--- src/rtl/cac_uart_transmitter.sv ---
// CAC UART transmitter: byte FIFO feeding a start/8 data (MSB first)/stop serialiser.
// Line output and frame_done are registered; the line returns high asynchronously on reset.
module cac_uart_transmitter #(
  parameter int unsigned CLOCK_FREQUENCY = 100_000_000,
  parameter int unsigned BAUDRATE        = 115_200,
  parameter int unsigned STOP_BITS       = 1,
  parameter int unsigned FIFO_DEPTH      = 4
) (
  input  logic                          clk,
  input  logic                          rst,
  input  logic [7:0]                    tx_data,
  input  logic                          tx_valid,
  output logic                          tx_ready,
  output logic                          cac_uart_tx,
  output logic                          tx_busy,
  output logic                          frame_done,
  output logic [$clog2(FIFO_DEPTH):0]   fifo_level
);
  localparam int unsigned CLKS_PER_BIT = CLOCK_FREQUENCY / BAUDRATE;
  localparam int unsigned CW = $clog2(CLKS_PER_BIT);
  localparam int unsigned AW = $clog2(FIFO_DEPTH);
  localparam logic [CW-1:0] CNT_RELOAD = CW'(CLKS_PER_BIT - 1);
  localparam logic [AW:0]   FIFO_FULL  = (AW+1)'(FIFO_DEPTH);

  if (CLKS_PER_BIT < 2) begin : g_bad_rate
    $error("CLOCK_FREQUENCY / BAUDRATE must be at least 2");
  end
  if (STOP_BITS < 1 || STOP_BITS > 2) begin : g_bad_stop
    $error("STOP_BITS must be 1 or 2");
  end
  if (FIFO_DEPTH < 2 || (FIFO_DEPTH & (FIFO_DEPTH - 1)) != 0) begin : g_bad_depth
    $error("FIFO_DEPTH must be a power of two, at least 2");
  end

  typedef enum logic [1:0] {StIdle, StStart, StData, StStop} state_e;

  logic [7:0]    r_mem [FIFO_DEPTH];
  logic [AW-1:0] r_wr_ptr, r_rd_ptr;
  logic [AW:0]   r_count;
  state_e        r_state;
  logic [CW-1:0] r_cnt;
  logic [2:0]    r_bit_idx;
  logic          r_stop_idx;
  logic [7:0]    r_shift;
  logic          r_tx;
  logic          r_done;

  logic w_push, w_pop, w_empty, w_bit_end, w_stop_last;

  assign tx_ready    = (r_count != FIFO_FULL);
  assign w_empty     = (r_count == '0);
  assign w_push      = tx_valid && tx_ready;
  assign w_bit_end   = (r_cnt == '0);
  assign w_stop_last = (r_stop_idx == 1'(STOP_BITS - 1));
  // Pops happen only from IDLE or on the last cycle of the stop period.
  assign w_pop       = !w_empty &&
                       ((r_state == StIdle) || (r_state == StStop && w_bit_end && w_stop_last));

  assign fifo_level  = r_count;
  assign cac_uart_tx = r_tx;
  assign tx_busy     = (r_state != StIdle);
  assign frame_done  = r_done;

  always_ff @(posedge clk) begin
    if (w_push) r_mem[r_wr_ptr] <= tx_data;
  end

  always_ff @(posedge clk or negedge rst) begin
    if (!rst) begin
      r_wr_ptr <= '0;
      r_rd_ptr <= '0;
      r_count  <= '0;
    end else begin
      if (w_push) r_wr_ptr <= r_wr_ptr + 1'b1;
      if (w_pop)  r_rd_ptr <= r_rd_ptr + 1'b1;
      unique case ({w_push, w_pop})
        2'b10:   r_count <= r_count + 1'b1;
        2'b01:   r_count <= r_count - 1'b1;
        default: r_count <= r_count;
      endcase
    end
  end

  always_ff @(posedge clk or negedge rst) begin
    if (!rst) begin
      r_state    <= StIdle;
      r_cnt      <= '0;
      r_bit_idx  <= '0;
      r_stop_idx <= 1'b0;
      r_shift    <= '0;
      r_tx       <= 1'b1;
      r_done     <= 1'b0;
    end else begin
      r_done <= 1'b0;
      unique case (r_state)
        StIdle: begin
          if (w_pop) begin
            r_shift <= r_mem[r_rd_ptr];
            r_cnt   <= CNT_RELOAD;
            r_tx    <= 1'b0;
            r_state <= StStart;
          end
        end
        StStart: begin
          if (w_bit_end) begin
            r_cnt     <= CNT_RELOAD;
            r_bit_idx <= '0;
            r_tx      <= r_shift[7];
            r_state   <= StData;
          end else begin
            r_cnt <= r_cnt - 1'b1;
          end
        end
        StData: begin
          if (w_bit_end) begin
            r_cnt <= CNT_RELOAD;
            if (r_bit_idx == 3'd7) begin
              r_tx       <= 1'b1;
              r_stop_idx <= 1'b0;
              r_state    <= StStop;
            end else begin
              r_shift   <= {r_shift[6:0], 1'b0};
              r_tx      <= r_shift[6];
              r_bit_idx <= r_bit_idx + 1'b1;
            end
          end else begin
            r_cnt <= r_cnt - 1'b1;
          end
        end
        StStop: begin
          // Raise frame_done one edge early so it covers the final stop cycle.
          if (r_cnt == CW'(1) && w_stop_last) r_done <= 1'b1;
          if (w_bit_end) begin
            r_cnt <= CNT_RELOAD;
            if (!w_stop_last) begin
              r_stop_idx <= r_stop_idx + 1'b1;
            end else if (w_pop) begin
              r_shift <= r_mem[r_rd_ptr];
              r_tx    <= 1'b0;
              r_state <= StStart;
            end else begin
              r_state <= StIdle;
            end
          end else begin
            r_cnt <= r_cnt - 1'b1;
          end
        end
        default: r_state <= StIdle;
      endcase
    end
  end

endmodule

--- config.mk ---
export PLATFORM = ihp-sg13g2
export DESIGN_NAME = cac_uart_transmitter
export DESIGN_NICKNAME = d
export VERILOG_FILES = /design/src/rtl/cac_uart_transmitter.sv
export SDC_FILE = /design/constraint.sdc
export NUM_CORES = 1
export LEC_CHECK = 0
export BUFFER_PORTS_ARGS = -buffer_cell sg13g2_buf_4
export CAP_MARGIN = 10
export CORE_MARGIN = 18
export CORE_UTILIZATION = 30
export DETAILED_ROUTE_END_ITERATION = 8
export HOLD_SLACK_MARGIN = 0.05
export PLACE_DENSITY_LB_ADDON = 0.25
export SLEW_MARGIN = 10
export SYNTH_ARGS = -nofsm -noshare
export SYNTH_HDL_FRONTEND = slang
export SYNTH_SLANG_ARGS = --single-unit
--- constraint.sdc ---
create_clock -name clk -period 3.35 [get_ports clk]
set_clock_uncertainty 0.2 [all_clocks]
set_input_delay 0 -clock clk [delete_from_list [all_inputs] [get_ports clk]]
set_output_delay 0 -clock clk [all_outputs]
set_load 0.005 [all_outputs]
--- ihp-sg13g2_excerpts/config.mk ---
# Excerpt of ihp-sg13g2/config.mk
# The design's config.mk overrides what is set with ?=.
export DONT_USE_CELLS += \
sg13g2_lgcp_1 \
sg13g2_sighold \
sg13g2_slgcp_1 \
sg13g2_dfrbp_2
export IO_PLACER_V ?= Metal2
export IO_PLACER_H ?= Metal3
export CORE_MARGIN ?= 17.5
export PLACE_DENSITY ?= 0.65
export MIN_ROUTING_LAYER    ?= Metal2
export MAX_ROUTING_LAYER    ?= Metal5
--- ihp-sg13g2_excerpts/tech.lef ---
# Excerpt of ihp-sg13g2/lef/sg13g2_tech.lef
LAYER Metal1
  TYPE ROUTING ;
  DIRECTION HORIZONTAL ;
  PITCH 0.42 ;
  WIDTH 0.16 ;
END Metal1
LAYER Metal2
  TYPE ROUTING ;
  DIRECTION VERTICAL ;
  PITCH 0.48 ;
  WIDTH 0.20 ;
END Metal2
LAYER Metal3
  TYPE ROUTING ;
  DIRECTION HORIZONTAL ;
  PITCH 0.42 ;
  WIDTH 0.20 ;
END Metal3
LAYER Metal4
  TYPE ROUTING ;
  DIRECTION VERTICAL ;
  PITCH 0.48 ;
  WIDTH 0.20 ;
END Metal4
LAYER Metal5
  TYPE ROUTING ;
  DIRECTION HORIZONTAL ;
  PITCH 0.42 ;
  WIDTH 0.20 ;
END Metal5
# Excerpt of ihp-sg13g2/lef/sg13g2_stdcell.lef
SITE CoreSite
  CLASS CORE ;
  SIZE 0.48 BY 3.78 ;
END CoreSite
--- ihp-sg13g2_excerpts/setRC.tcl ---
# Excerpt of ihp-sg13g2/setRC.tcl
# Resistance in kohm and capacitance in pF, per um of wire. Final timing uses extracted values instead.
set_layer_rc -layer Metal2 -resistance 2.53519E-03 -capacitance 1.69121E-04
set_layer_rc -layer Metal3 -resistance 1.54329E-03 -capacitance 1.82832E-04
set_layer_rc -layer Metal4 -resistance 6.31424E-04 -capacitance 1.66454E-04
set_layer_rc -layer Metal5 -resistance 6.84051E-04 -capacitance 8.57431E-05
set_wire_rc -signal -resistance 2.07259E-03 -capacitance 1.73072E-04
set_wire_rc -clock -resistance 2.48603E-03 -capacitance 1.44812E-04
--- ihp-sg13g2_excerpts/cells.lib ---
/* An excerpt, not the whole library; the values are those that the flow read. It holds, for a
   selection of cell families, the type with the most total area after synthesis of the first run.
   Some cells of the worst setup path after layout of the first run are included. Some of that
   path's arcs have their delay table, with only the index points near the path's slews and loads.
   Of an arc's conditions, only those that set its delay on the path are kept. The other tables are
   samples, cut to their first index points. Everything else is left out. */
/* ihp-sg13g2/lib/sg13g2_stdcell_typ_1p20V_25C.lib */
library (sg13g2_stdcell_typ_1p20V_25C) {
  delay_model : table_lookup;
  capacitive_load_unit (1,pf);
  leakage_power_unit : "1pW";
  time_unit : "1ns";
  voltage_unit : "1V";
  nom_temperature : 25;
  nom_voltage : 1.2;
  operating_conditions (sg13g2_stdcell_typ_1p20V_25C) {
    process : 1;
    temperature : 25;
    voltage : 1.2;
  }
  power_lut_template (POWER_7x7ds1) {
    variable_1 : input_transition_time;
    variable_2 : total_output_net_capacitance;
  }
  lu_table_template (TIMING_DELAY_7x7ds1) {
    variable_1 : input_net_transition;
    variable_2 : total_output_net_capacitance;
  }
  power_lut_template (passive_POWER_7x1ds1) {
    variable_1 : input_transition_time;
  }
  cell (sg13g2_a21oi_1) {
    area : 9.072;
    cell_leakage_power : 114.477;
    pin (Y) {
      direction : "output";
      function : "!((A1*A2)+B1)";
    }
    pin (A1) {
      direction : "input";
      capacitance : 0.00301392;
    }
    pin (A2) {
      direction : "input";
      capacitance : 0.00304949;
    }
    pin (B1) {
      direction : "input";
      capacitance : 0.00287829;
    }
  }
  cell (sg13g2_a22oi_1) {
    area : 10.8486;
    pin (Y) {
      direction : "output";
      function : "!((A1*A2)+(B1*B2))";
      timing () {
        related_pin : "B1";
        timing_sense : negative_unate;
        timing_type : combinational;
        when : "(A1 * !A2)";
        cell_rise (TIMING_DELAY_7x7ds1) {
          index_1 ("0.174, 0.3294, 0.6408");
          index_2 ("0.001, 0.0234, 0.039");
          values ( \
            "0.108453, 0.259634, 0.350844", \
            "0.1374, 0.321113, 0.41991", \
            "0.176961, 0.416226, 0.535882" \
          );
        }
      }
    }
    pin (A1) {
      direction : "input";
      capacitance : 0.00310361;
    }
    pin (A2) {
      direction : "input";
      capacitance : 0.00309569;
    }
    pin (B1) {
      direction : "input";
      capacitance : 0.00303787;
    }
    pin (B2) {
      direction : "input";
      capacitance : 0.00301539;
    }
  }
  cell (sg13g2_buf_1) {
    area : 7.2576;
    pin (X) {
      direction : "output";
      function : "A";
      timing () {
        related_pin : "A";
        timing_sense : positive_unate;
        timing_type : combinational;
        cell_rise (TIMING_DELAY_7x7ds1) {
          index_1 ("0.174, 0.3294, 0.6408");
          index_2 ("0.001, 0.0234, 0.039");
          values ( \
            "0.103788, 0.170779, 0.214343", \
            "0.132908, 0.202704, 0.246186", \
            "0.172056, 0.249008, 0.292117" \
          );
        }
      }
    }
    pin (A) {
      direction : "input";
      capacitance : 0.00226339;
    }
  }
  cell (sg13g2_dfrbpq_1) {
    area : 48.9888;
    cell_leakage_power : 510.516;
    pin (Q) {
      direction : "output";
      function : "IQ";
      timing () {
        related_pin : "CLK";
        timing_sense : non_unate;
        timing_type : rising_edge;
        cell_fall (TIMING_DELAY_7x7ds1) {
          index_1 ("0.0186, 0.0966");
          index_2 ("0.001, 0.0234, 0.039");
          values ( \
            "0.154285, 0.209118, 0.243731", \
            "0.191894, 0.246853, 0.281603" \
          );
        }
      }
    }
    pin (CLK) {
      direction : "input";
      capacitance : 0.00276968;
      internal_power () {
        rise_power (passive_POWER_7x1ds1) {
          index_1 ("0.0186, 0.0966, 0.174");
          values ( \
            "0.0110468, 0.0106605, 0.0106869" \
          );
        }
      }
    }
    pin (D) {
      direction : "input";
      capacitance : 0.00141962;
    }
    pin (RESET_B) {
      direction : "input";
      capacitance : 0.00508666;
    }
    ff (IQ,IQN) {
      clear : "RESET_B'";
      clocked_on : "CLK";
      next_state : "D";
    }
  }
  cell (sg13g2_mux2_1) {
    area : 18.144;
    cell_leakage_power : 246.339;
    pin (X) {
      direction : "output";
      function : "(!S*A0)+(S*A1)";
      timing () {
        related_pin : "S";
        timing_sense : negative_unate;
        timing_type : combinational;
        when : "(A0 * !A1)";
        cell_fall (TIMING_DELAY_7x7ds1) {
          index_1 ("0.0966, 0.174");
          index_2 ("0.001, 0.0234");
          values ( \
            "0.171992, 0.237997", \
            "0.193266, 0.259153" \
          );
        }
      }
      internal_power () {
        related_pin : "S";
        rise_power (POWER_7x7ds1) {
          index_1 ("0.0186, 0.0966, 0.174");
          index_2 ("0.001, 0.0234");
          values ( \
            "0.00907677, 0.00945737", \
            "0.00898543, 0.00934673", \
            "0.00895423, 0.00924473" \
          );
        }
      }
    }
    pin (A0) {
      direction : "input";
      capacitance : 0.00278055;
    }
    pin (A1) {
      direction : "input";
      capacitance : 0.00288461;
    }
    pin (S) {
      direction : "input";
      capacitance : 0.00505031;
    }
  }
  cell (sg13g2_nand3_1) {
    area : 9.072;
    pin (Y) {
      direction : "output";
      function : "!(A*B*C)";
      timing () {
        related_pin : "A";
        timing_sense : negative_unate;
        timing_type : combinational;
        cell_fall (TIMING_DELAY_7x7ds1) {
          index_1 ("0.174, 0.3294");
          index_2 ("0.0234, 0.039");
          values ( \
            "0.252329, 0.347774", \
            "0.311207, 0.416124" \
          );
        }
      }
    }
    pin (A) {
      direction : "input";
      capacitance : 0.00287977;
    }
    pin (B) {
      direction : "input";
      capacitance : 0.00300949;
    }
    pin (C) {
      direction : "input";
      capacitance : 0.00297917;
    }
  }
  cell (sg13g2_nor2_1) {
    area : 7.2576;
    cell_leakage_power : 82.9235;
    pin (Y) {
      direction : "output";
      function : "!(A+B)";
    }
    pin (A) {
      direction : "input";
      capacitance : 0.00304068;
    }
    pin (B) {
      direction : "input";
      capacitance : 0.00291906;
    }
  }
  cell (sg13g2_nor4_2) {
    area : 21.7728;
    pin (Y) {
      direction : "output";
      function : "!(A+B+C+D)";
      timing () {
        related_pin : "C";
        timing_sense : negative_unate;
        timing_type : combinational;
        cell_rise (TIMING_DELAY_7x7ds1) {
          index_1 ("0.0186, 0.0966");
          index_2 ("0.001, 0.0468");
          values ( \
            "0.0914896, 0.366506", \
            "0.115165, 0.392629" \
          );
        }
      }
    }
    pin (A) {
      direction : "input";
      capacitance : 0.00575888;
    }
    pin (B) {
      direction : "input";
      capacitance : 0.00571716;
    }
    pin (C) {
      direction : "input";
      capacitance : 0.00567206;
    }
    pin (D) {
      direction : "input";
      capacitance : 0.00553397;
    }
  }
  cell (sg13g2_o21ai_1) {
    area : 9.072;
    cell_leakage_power : 126.64;
    pin (Y) {
      direction : "output";
      function : "!((A1+A2)*B1)";
    }
    pin (A1) {
      direction : "input";
      capacitance : 0.00337155;
    }
    pin (A2) {
      direction : "input";
      capacitance : 0.0033406;
    }
    pin (B1) {
      direction : "input";
      capacitance : 0.00320963;
    }
  }
}
The excerpt's cells in the synthesized netlist of the first run
Instances and area: dfrbpq_1 (count 64, area 3135.3 µm²); mux2_1 (count 43, area 780.2 µm²); o21ai_1 (count 27, area 244.9 µm²); a21oi_1 (count 13, area 117.9 µm²); nor2_1 (count 13, area 94.3 µm²); nand3_1 (count 7, area 63.5 µm²); nor4_2 (count 2, area 43.5 µm²); a22oi_1 (count 3, area 32.5 µm²); buf_1 (count 4, area 29.0 µm²); types not in the excerpt (28) (count 86, area 1128.6 µm²); all cells (count 262, area 5669.9 µm²).

Slew, load and delay along the final worst setup path of the first run
Loads are pin plus wire capacitance. Wire resistance can move a delay away from a plain table lookup.

Kind: flip-flop to flip-flop. Clock arrival at the launching flip-flop: 0.3322 ns.

Arcs: dfrbpq_1 (pins CLK to Q, edges rise to fall, input wire delay 0.0000 ns, input transition 0.0312 ns, fanout 6, output load 0.0267 pF, arc delay 0.2224 ns); nor4_2 (pins C to Y, edges fall to rise, input wire delay 0.0003 ns, input transition 0.0875 ns, fanout 5, output load 0.0187 pF, arc delay 0.2194 ns); nand3_1 (pins A to Y, edges rise to fall, input wire delay 0.0002 ns, input transition 0.2114 ns, fanout 7, output load 0.0339 pF, arc delay 0.3318 ns); a22oi_1 (pins B1 to Y, edges fall to rise, input wire delay 0.0006 ns, input transition 0.3082 ns, fanout 6, output load 0.0314 pF, arc delay 0.3625 ns); buf_1 (pins A to X, edges rise to rise, input wire delay 0.0007 ns, input transition 0.3188 ns, fanout 7, output load 0.0326 pF, arc delay 0.2258 ns); mux2_1 (pins S to X, edges rise to fall, input wire delay 0.0003 ns, input transition 0.1397 ns, fanout 1, output load 0.0020 pF, arc delay 0.1868 ns).

Arrival time: 1.8830 ns. Data required time: 3.3642 ns. Path slack: 1.4812 ns.

==> results of run 1 <==
==> per-layer routing <==
layer	vias to the layer above	track usage, %
Metal1	1140	-
Metal2	936	10.5
Metal3	30	7.13
Metal4	0	0.0149
Metal5	-	0
==> logic make-up after synthesis <==
group,Yosys count
AND/OR/NAND/NOR,67
flip-flops,64
multiplexers,51
AO/OA/AOI/OAI,49
buffers and inverters,23
XOR/XNOR,7
other,1
==> power by group through the flow <==
stage               clock network (mW)  logic (mW)  registers (mW)
finish                           0.574       0.754            1.65
floorplan                            0       0.607            1.61
detailed placement                   0       0.747            1.66
global placement                     0       0.737            1.66
CTS                              0.589       0.767            1.65
global route                     0.619       0.840            1.68
==> sequential cells by signal, summed over array words and instances (netlist names) <==
register / count
r_mem: 32
r_cnt: 10
r_shift: 8
fifo_level: 3
r_bit_idx: 3
r_rd_ptr: 2
r_state: 2
r_wr_ptr: 2
cac_uart_tx: 1
frame_done: 1
==> worst max-delay path, delay by kind of cell (launching register included) <==
kind | cells | cell delay, ns
muxes | 1 | 0.19
DFF | 1 | 0.22
buffers and inverters | 1 | 0.23
and+or+nand+nor | 2 | 0.55
AOI/OAI and AO/OA | 1 | 0.36
==> worst paths after layout <==
path | from | endpoint | slack [ns] | depth (start not counted)
worst max-delay path | r_cnt[5] | r_shift[3] | 1.48 | 5
worst min-delay path | tx_data[4] | r_mem[1][4] | 0.06 | 3
worst max register to register | r_cnt[5] | r_shift[3] | 1.48 | 5
worst min register to register | r_rd_ptr[1] | r_rd_ptr[1] | 0.08 | 1
max in group asynchronous | rst | r_cnt[9] | 2.30 | 5
min in group asynchronous | rst | r_shift[0] | 0.23 | 3
==> cells in the mapped netlist, drive strengths merged (2+ instances only) <==
cell type and number:
dfrbpq 64, mux2 43, o21ai 27, nor2 15, buf 14, a21oi 13, inv 9, nand2 9
nor3 9, mux4 8, nand2b 8, nand3 7, nor4 5, xnor2 5, a21o 4, and2 4
a22oi 3, a221oi 2, nor2b 2, or2 2, xor2 2
==> stage by stage <==
stage	util, %	area, µm²	power, mW	worst slack (ns)	hold WS (ns)
floorplan	-	5890	2.22	1.97	-0.103
global placement	32.6	6070	2.39	1.54	0.00658
detailed placement	32.6	6070	2.41	1.49	0.00622
CTS	36.4	6780	3.01	1.48	0.0525
global route	36.4	6780	3.14	1.26	0.0522
finish	36.4	6780	2.98	1.48	0.0583
==> what timing repair did <==
action	CTS	global route
hold buffers	19	0
endpoints found under the setup margin	0	0
setup buffers	0	0
endpoints found under the hold margin	53	0
==> cell type report <==
class / instances / area [µm²]
clock buffers: 17 / 392
fillers: 1153 / 11800
inverters: 9 / 49.0
multi-input cells: 174 / 2310
flip-flops and latches: 64 / 3140
tie cells: 32 / 232
repair buffers: 50 / 659
==> results.md, run 1 <==
- Core Area: 18600 µm²
- Initial Util: 30.5%
- Cells after synthesis: 262
- Final worst path period need: 1.87 ns
- Switching Share: 22.2%
- Pin count of the biggest net entering global routing: 17
- Vias/cell: ~6.1
- Relative slew slack: 82.2%
- # rows: 36
- Worst-skew pair later-pin latency: 0.33 ns
- Initial DRT Pass Iterations: 4
- Largest family of logic cells by synthesized area: multiplexers
- CTS tree: built
- Worst path required time: approximately 3.4 ns
- Synthesized flop and latch total: 64
- Final Wtd Congestion: 0.461
- Max-slew violation count: 0
- Die width: 173 µm
- Status: finished, violations left
- Simple-gate share of the synthesized area: 11.4%
- Clock Power Share: 19.3%
- Clk root buf: buf_4
- Drc violations: 0
- Slew @ Worst Pin: between 0.4 and 0.5 ns
- RSZ-0062 raised after global routing: false
- Ports: 18
- CTS sink count: 64
- Most frequent cells in the layout: dfrbpq_1, mux2_1, tiehi
- Worst setup path category: flop to flop
- Metal4 Wirelength: approximately 180 µm
- Cells along the critical path: nor4_2 > nand3_1 > a22oi_1 > buf_1 > mux2_1
- Dpl hpwl: between 6000 and 7000 µm
- Tapcells: 0
- Synth unique cells: 37
- Synthesized cell area: 5670 µm²
- Die Ht: between 150 and 200 µm
- Setup violators final: 0
- CP max-delay cell: a22oi_1
- Failing checks: fanout limit
- Highest metal used: Metal4
- Top cells by area, synth: dfrbpq_1, mux2_1, mux4_1
- Routed length per instance: 25.7 µm
- GRT Overall Usage: ~4.3%
- Final Cycle Share: 55.8%
- NetSw: 0.659 mW
- Lkg Pwr: a little under 800 nW
- Wl on Metal2: 4670 µm
- Vias: 2106
- Synthesized area per cell: 21.6 µm²
- Critical Path Max Stage Delay: 0.36 ns
- Logic gate share of total power: 25.3%
- DR iter-0 viols: 51
- CTS clk-pin slew, worst paths: 0.03 ns
- Share of layout cells above drive strength 1: 12.4%
- Final antenna-violating net count: 0
- Metal3 wire length: 4050 µm
- Final setup TNS: 0 ns
- Nets: 359
- XOR/XNOR Fraction of Synth Area: 1.79%
- Num CTS Buffers: 17
- Synth Flop Type: dfrbpq_1
- Top cell type's share of synthesized area: 55.3%
- Clk buf depth: 2
- Initial antenna violation count: 0
- FMAX: 0.535 GHz
- Vias in the first global route: 2312
- Total routed wirelength: 8910 µm
- Post-synthesis compound-gate area fraction: ~8.4%
- Final Non-Filler Cells: 346
- Yosys warns: 1
- Post-synthesis mux area share: 19.1%
- Port bufs: 17
- Gr ovfl total: 0
- Seq/Total Area, Yosys: roughly 55%
- Worst-path maximum fanout: 7
- Endpoints failing hold: 0
- Pins over their fanout limit: 1
- Pwr dens: 439 nW/µm²
- First-pass GRT wire length: 14500 µm
- Crit path arrival time: 1.88 ns
- Maxcap violations: 0
- N_diodes: 0
- Reg power frac: a little under three fifths
- Die ar.: 30100 µm²
- Peak VDD IR: roughly 4.8 mV
- Setup crit start kind: flop
- CTS resizes: 0
- Worst Hold Class: primary input to flop
- Max H-tree Level: 4
- Commonest non-fill, non-tap cell in the layout: dfrbpq_1
- Post-synth top area cell: dfrbpq_1
- Crit end category: flop
- Pint: approximately 2.3 mW
- Post-Place Cells: 310
- Area growth, synth to finish: 19.5%
No activity file was read; power rests on OpenSTA's default activity.
==> run 2, diff against run 1 <==
==> constraint.sdc (replaced) <==
create_clock -name clk -period 1.7 [get_ports clk]
set_clock_uncertainty 0.2 [all_clocks]
set_input_delay 0 -clock clk [delete_from_list [all_inputs] [get_ports clk]]
set_output_delay 0 -clock clk [all_outputs]
set_load 0.005 [all_outputs]
==> results.md, run 2 (same netlist as run 1, synthesis figures left out) <==
- Die ar.: 30100 µm² (unchanged)
- Largest Register: r_mem (unchanged)
- Area growth, synth to finish: 21.8% (was 19.5%)
- Vias: 2175 (was 2106)
- Vias/cell: 6.04 (was 6.09)
- Max H-tree Level: 4 (unchanged)
- Share of layout cells above drive strength 1: 13.3% (was 12.4%)
- Worst setup path category: flop to flop (unchanged)
- Final Wtd Congestion: 0.462 (was 0.461)
- CP delay by family, top: simple AND/OR/NAND/NOR gates (unchanged)
- CTS tree: built (unchanged)
- Failing checks: fanout limit (unchanged)
- R2R depth: 5 (unchanged)
- Logic gate share of total power: 25.7% (was 25.3%)
- Max-slew violation count: 0 (unchanged)
- Pint: 4.58 mW (was 2.32 mW)
- Max reg flops: 32 (unchanged)
- Fillers: 1139 (was 1153)
- Maxcap violations: 0 (unchanged)
- Status: finished, violations left (unchanged)
- Final Cell Area: 6910 µm² (was 6780 µm²)
- Critical Path Max Stage Delay: 0.24 ns (was 0.36 ns)
- Setup crit start kind: flop (unchanged)
- Num CTS Buffers: 17 (unchanged)
- Hold path depth: 4 (was 3)
- Final worst path period need: 1.52 ns (was 1.87 ns)
- CP bufs+invs: 1 (unchanged)
- RSZ-0062 raised after global routing: false (unchanged)
- Peak VDD IR: 7.65 mV (was 4.83 mV)
- Pwr dens: 851 nW/µm² (was 439 nW/µm²)
- FF-to-FF Start: r_cnt[5] (unchanged)
- Nets: 373 (was 359)
- Placed Area: 6170 µm² (was 6070 µm²)
- Most frequent cells in the layout: dfrbpq_1, mux2_1, tiehi (unchanged)
- CTS sink count: 64 (unchanged)
- Initial Util: 30.5% (unchanged)
- Final setup TNS: 0 ns (unchanged)
- # rows: 36 (unchanged)
- CP startpoint: r_cnt[5] (unchanged)
- Largest regs: r_mem x32, r_cnt x10, r_shift x8 (unchanged)
- Total routed wirelength: 8920 µm (was 8910 µm)
- Gr ovfl total: 0 (unchanged)
- Switching Share: 22.0% (was 22.2%)
- GRT Overall Usage: 4.28% (was 4.31%)
- Ports: 18 (unchanged)
- CP max-delay cell: nor4_2 (was a22oi_1)
- Worst-skew pair later-pin latency: 0.33 ns (about the same)
- Clock Power Share: 18.9% (was 19.3%)
- Core Area: 18600 µm² (unchanged)
- DR iter-0 viols: 67 (was 51)
- Routed length per instance: 24.8 µm (was 25.7 µm)
- Endpoints failing hold: 0 (unchanged)
- N_diodes: 0 (unchanged)
- Pin count of the biggest net entering global routing: 17 (unchanged)
- Drc violations: 0 (unchanged)
- R2R Path End: r_shift[3] (unchanged)
- Post-CTS Setup Bufs: 0 (unchanged)
- Cells along the critical path: nor4_2 > nand3_1 > a22oi_1 > buf_1 > mux2_1 (unchanged)
- Crit path arrival time: 1.53 ns (was 1.88 ns)
- Worst path required time: 1.71 ns (was 3.36 ns)
- CTS clk-pin slew, worst paths: 0.03 ns (about the same)
- Slew @ Worst Pin: 0.310 ns (was 0.445 ns)
- Reg power frac: 55.4% (about the same)
- Worst-path maximum fanout: 7 (unchanged)
- Dpl hpwl: 6440 µm (was 6220 µm)
- Flop2flop setup slack: 0.18 ns (was 1.48 ns)
- Initial DRT Pass Iterations: 4 (unchanged)
- Worst Hold Class: primary input to flop (unchanged)
- Commonest non-fill, non-tap cell in the layout: dfrbpq_1 (unchanged)
- Lkg Pwr: 779 nW (was 785 nW)
- Tapcells: 0 (unchanged)
- Crit end category: flop (unchanged)
- WP depth: 5 (unchanged)
- Clk buf depth: 2 (unchanged)
- Initial antenna violation count: 0 (unchanged)
- Final Cycle Share: 89.4% (was 55.8%)
- Vias in the first global route: 2345 (was 2312)
- Setup violators final: 0 (unchanged)
- FMAX: 0.658 GHz (was 0.535 GHz)
- Pins over their fanout limit: 1 (unchanged)
- Port bufs: 17 (unchanged)
- Die Ht: 173 µm (unchanged)
- Worst Hold Launch: tx_valid (was tx_data[4])
- First-pass GRT wire length: 14500 µm (about the same)
- NetSw: 1.29 mW (was 0.659 mW)
- Final total power: 5.87 mW (was 2.98 mW)
- Relative slew slack: 87.6% (was 82.2%)
- Crit path to: r_shift[3] (unchanged)
- Clk root buf: buf_4 (unchanged)
- Final antenna-violating net count: 0 (unchanged)
- Die width: 173 µm (unchanged)
==> run 2: changes by cell type in the layout (fill, tap and decap cells not counted), sizes merged <==
| cell | delta |
|---|---|
| buf | +12 |
| dlygate4sd3 | +2 |
==> run 2: final cells by class <==
class                           count  area [µm²]  share of cell area [%]
Tie cell                           32         232                    3.36
Inverter                            9        49.0                   0.709
Sequential cell                    64        3140                    45.4
Multi-Input combinational cell    174        2310                    33.4
Timing Repair Buffer               64         787                    11.4
Clock buffer                       17         392                    5.68
==> run 2: power by group through the flow <==
| stage | Sequential, mW | Combinational (mW) | Clock [mW] |
|---|---|---|---|
| finish | 3.26 | 1.51 | 1.11 |
| global placement | 3.27 | 1.47 | 0 |
| CTS | 3.27 | 1.53 | 1.13 |
| global route | 3.33 | 1.67 | 1.20 |
| floorplan | 3.18 | 1.20 | 0 |
| detailed placement | 3.28 | 1.49 | 0 |
==> run 2: tightest hold or removal path, delay by kind of cell <==
| kind | cells | cell delay (ns) |
|---|---|---|
| XOR/XNOR | 1 | 0.06 |
| buffers and inverters | 2 | 0.45 |
| AND/OR/NAND/NOR | 1 | 0.06 |
==> run 2: per-layer routing <==
metal,wire length (µm),global-route usage [%]
Metal2,4790,10.2
Metal3,4070,7.22
Metal4,72,0
Metal5,0,0
==> run 2: timing repair <==
action | in CTS | in global routing
hold buffers | 19 | 2
hold endpoints to repair | 55 | 3
endpoints found under the setup margin | 0 | 0
resized for setup | 0 | 0
==> run 2: how the worst min path moves through the flow <==
| stage | endpoint | slack, ns |
|---|---|---|
| CTS | r_mem[3][4] | 0.05 |
| detailed placement | r_cnt[0] | 0.008 |
| global placement | frame_done | 0.007 |
| floorplan | cac_uart_tx | -0.10 |
| finish | r_wr_ptr[0] | 0.08 |
| global route | r_wr_ptr[0] | 0.09 |
==> run 2: metrics by stage <==
stage	std cells	setup slack (ns)	hold WS (ns)	utilization [%]
finish	360	0.181	0.0840	37.1
global route	360	0.0477	0.0910	37.1
CTS	358	0.166	0.0530	36.9
detailed placement	322	0.173	0.00838	33.1
global placement	322	0.234	0.00652	33.1
floorplan	293	0.324	-0.103	-
==> run 3, diff against run 2 <==
--- a/config.mk
+++ b/config.mk
@@ -7,11 +7,12 @@
 export LEC_CHECK = 0
 export BUFFER_PORTS_ARGS = -buffer_cell sg13g2_buf_4
 export CAP_MARGIN = 10
-export CORE_MARGIN = 18
+export CORE_MARGIN = 20
 export CORE_UTILIZATION = 30
 export DETAILED_ROUTE_END_ITERATION = 8
 export HOLD_SLACK_MARGIN = 0.05
 export PLACE_DENSITY_LB_ADDON = 0.25
+export SKIP_LAST_GASP = 1
 export SLEW_MARGIN = 10
 export SYNTH_ARGS = -nofsm -noshare
 export SYNTH_HDL_FRONTEND = slang
==> results.md, run 3 (same netlist as run 1, synthesis figures left out) <==
- Status: finished, violations left (unchanged)
- Failing checks: fanout limit (unchanged)
- Post-Place Cells: 316 (was 322)
- Final setup TNS: 0 ns (unchanged)
- Drc violations: 0 (unchanged)
- Pwr dens: 851 nW/µm² (about the same)
- Nets: 368 (was 373)
- Endpoints failing hold: 0 (unchanged)
- Clk root buf: buf_4 (unchanged)
- Initial antenna violation count: 0 (unchanged)
- Routed length per instance: 24.6 µm (was 24.8 µm)
- CTS sink count: 64 (unchanged)
- Initial DRT Pass Iterations: 4 (unchanged)
- Final Cycle Share: 91.0% (was 89.4%)
- Clk buf depth: 2 (unchanged)
- First-pass GRT wire length: 14300 µm (was 14500 µm)
- Max reg flops: 32 (unchanged)
- Share of layout cells above drive strength 1: 13.2% (was 13.3%)
- Pin count of the biggest net entering global routing: 17 (unchanged)
- Tapcells: 0 (unchanged)
- Most Crowded Layer GR: Metal2 (unchanged)
- Die ar.: 31500 µm² (was 30100 µm²)
- CTS tree: built (unchanged)
- Vias in the first global route: 2333 (was 2345)
- RSZ-0062 raised after global routing: false (unchanged)
- Die Ht: 177 µm (was 173 µm)
- Metal3 Use GR: 6.88% (was 7.22%)
- Worst-skew pair later-pin latency: 0.33 ns (about the same)
- Worst setup path category: flop to flop (unchanged)
- Crit path arrival time: 1.55 ns (was 1.53 ns)
- CTS clk-pin slew, worst paths: 0.03 ns (about the same)
- Worst Hold Class: primary input to flop (unchanged)
- FMAX: 0.646 GHz (was 0.658 GHz)
- # rows: 35 (was 36)
- Relative slew slack: 86.9% (was 87.6%)
- Largest regs: r_mem x32, r_cnt x10, r_shift x8 (unchanged)
- Grt Metal4 use: 0% (unchanged)
- Dpl hpwl: 6210 µm (was 6440 µm)
- Final Wtd Congestion: 0.470 (was 0.462)
- Total routed wirelength: 8720 µm (was 8920 µm)
- Largest Register: r_mem (unchanged)
- N_diodes: 0 (unchanged)
- Worst path required time: 1.70 ns (was 1.71 ns)
- Port bufs: 17 (unchanged)
- Max-slew violation count: 0 (unchanged)
- Core Area: 18200 µm² (was 18600 µm²)
- Gr ovfl total: 0 (unchanged)
- Max H-tree Level: 4 (unchanged)
- Setup violators final: 0 (unchanged)
- Lkg Pwr: 752 nW (was 779 nW)
- Final antenna-violating net count: 0 (unchanged)
- Ports: 18 (unchanged)
- Die width: 177 µm (was 173 µm)
- Flop2flop setup slack: 0.15 ns (was 0.18 ns)
- Peak VDD IR: 6.88 mV (was 7.65 mV)
- Worst-path maximum fanout: 8 (was 7)
- Metal2 usage: 9.57% (was 10.2%)
- Pins over their fanout limit: 1 (unchanged)
- Hold_ws: 0.0812 ns (was 0.0840 ns)
- Setup crit start kind: flop (unchanged)
- Initial Util: 31.2% (was 30.5%)
- Num CTS Buffers: 17 (unchanged)
- GRT Overall Usage: 4.04% (was 4.28%)
- Crit end category: flop (unchanged)
- Commonest non-fill, non-tap cell in the layout: dfrbpq_1 (unchanged)
- Most frequent cells in the layout: dfrbpq_1, mux2_1, tiehi (unchanged)
- DR iter-0 viols: 73 (was 67)
- Area growth, synth to finish: 21.4% (was 21.8%)
- Vias/cell: 5.96 (was 6.04)
- Final worst path period need: 1.55 ns (was 1.52 ns)
- Maxcap violations: 0 (unchanged)
- Multi-input gate area: 2310 µm² (unchanged)
- Fillers: 1107 (was 1139)
- Slew @ Worst Pin: 0.329 ns (was 0.310 ns)
- Reg area: 3140 µm² (unchanged)
- Final Non-Filler Cells: 355 (was 360)
- Vias: 2116 (was 2175)
[run 3: cell count changes in the layout (fill, tap and decap cells not counted), sizes merged]
cell,change
buf,-6
dlygate4sd3,+1
[run 3: per-stage QoR]
step | power, mW | instance area [µm²] | utilization (%) | worst slack (ns)
floorplan | 4.37 | 5890 | - | 0.324
global placement | 4.73 | 6130 | 33.8 | 0.185
detailed placement | 4.74 | 6130 | 33.8 | 0.182
CTS | 5.91 | 6880 | 37.9 | 0.156
global route | 6.14 | 6880 | 37.9 | 0.0341
finish | 5.85 | 6880 | 37.9 | 0.153
[run 3: layer usage]
layer	wire length [µm]	vias up
Metal5	0	-
Metal4	52	0
Metal3	3990	13
Metal2	4680	945
Metal1	-	1158
[run 3: area by class of cell]
cell class              instances  area share (%)
multi-input cells             174            33.6
tie cells                      32            3.37
clock buffers                  17            5.69
inverters                       9           0.712
flip-flops and latches         64            45.6
repair buffers                 59            11.1
[run 3: worst paths after layout]
check / startpoint / end / cells after the start
setup / recovery: r_cnt[5] / r_shift[6] / 7
setup reg to reg: r_cnt[5] / r_shift[6] / 7
min in group asynchronous: rst / r_cnt[2] / 3
hold / removal: tx_valid / r_wr_ptr[0] / 4
hold reg to reg: r_shift[7] / r_shift[7] / 2
max in group asynchronous: rst / fifo_level[2] / 3
[run 3: what timing repair did]
item,4_1_cts,5_1_grt
endpoints found under the hold margin,55,0
resized for setup,0,0
hold buffers,22,0
setup endpoints to repair,0,0
setup buffers,0,0
[run 3: power breakdown]
part	internal, mW	total, mW	switching (mW)
clock	0.707	1.12	0.410
combinational	0.892	1.42	0.523
sequential	2.97	3.32	0.352
[run 3: worst max-delay path, cell delays in order, from the launching register on]
cell      delay, ns
dfrbpq_1       0.23
nor4_2         0.24
nand3_1        0.23
a22oi_1        0.14
buf_4          0.15
buf_1          0.12
nand2_1        0.07
o21ai_1        0.04
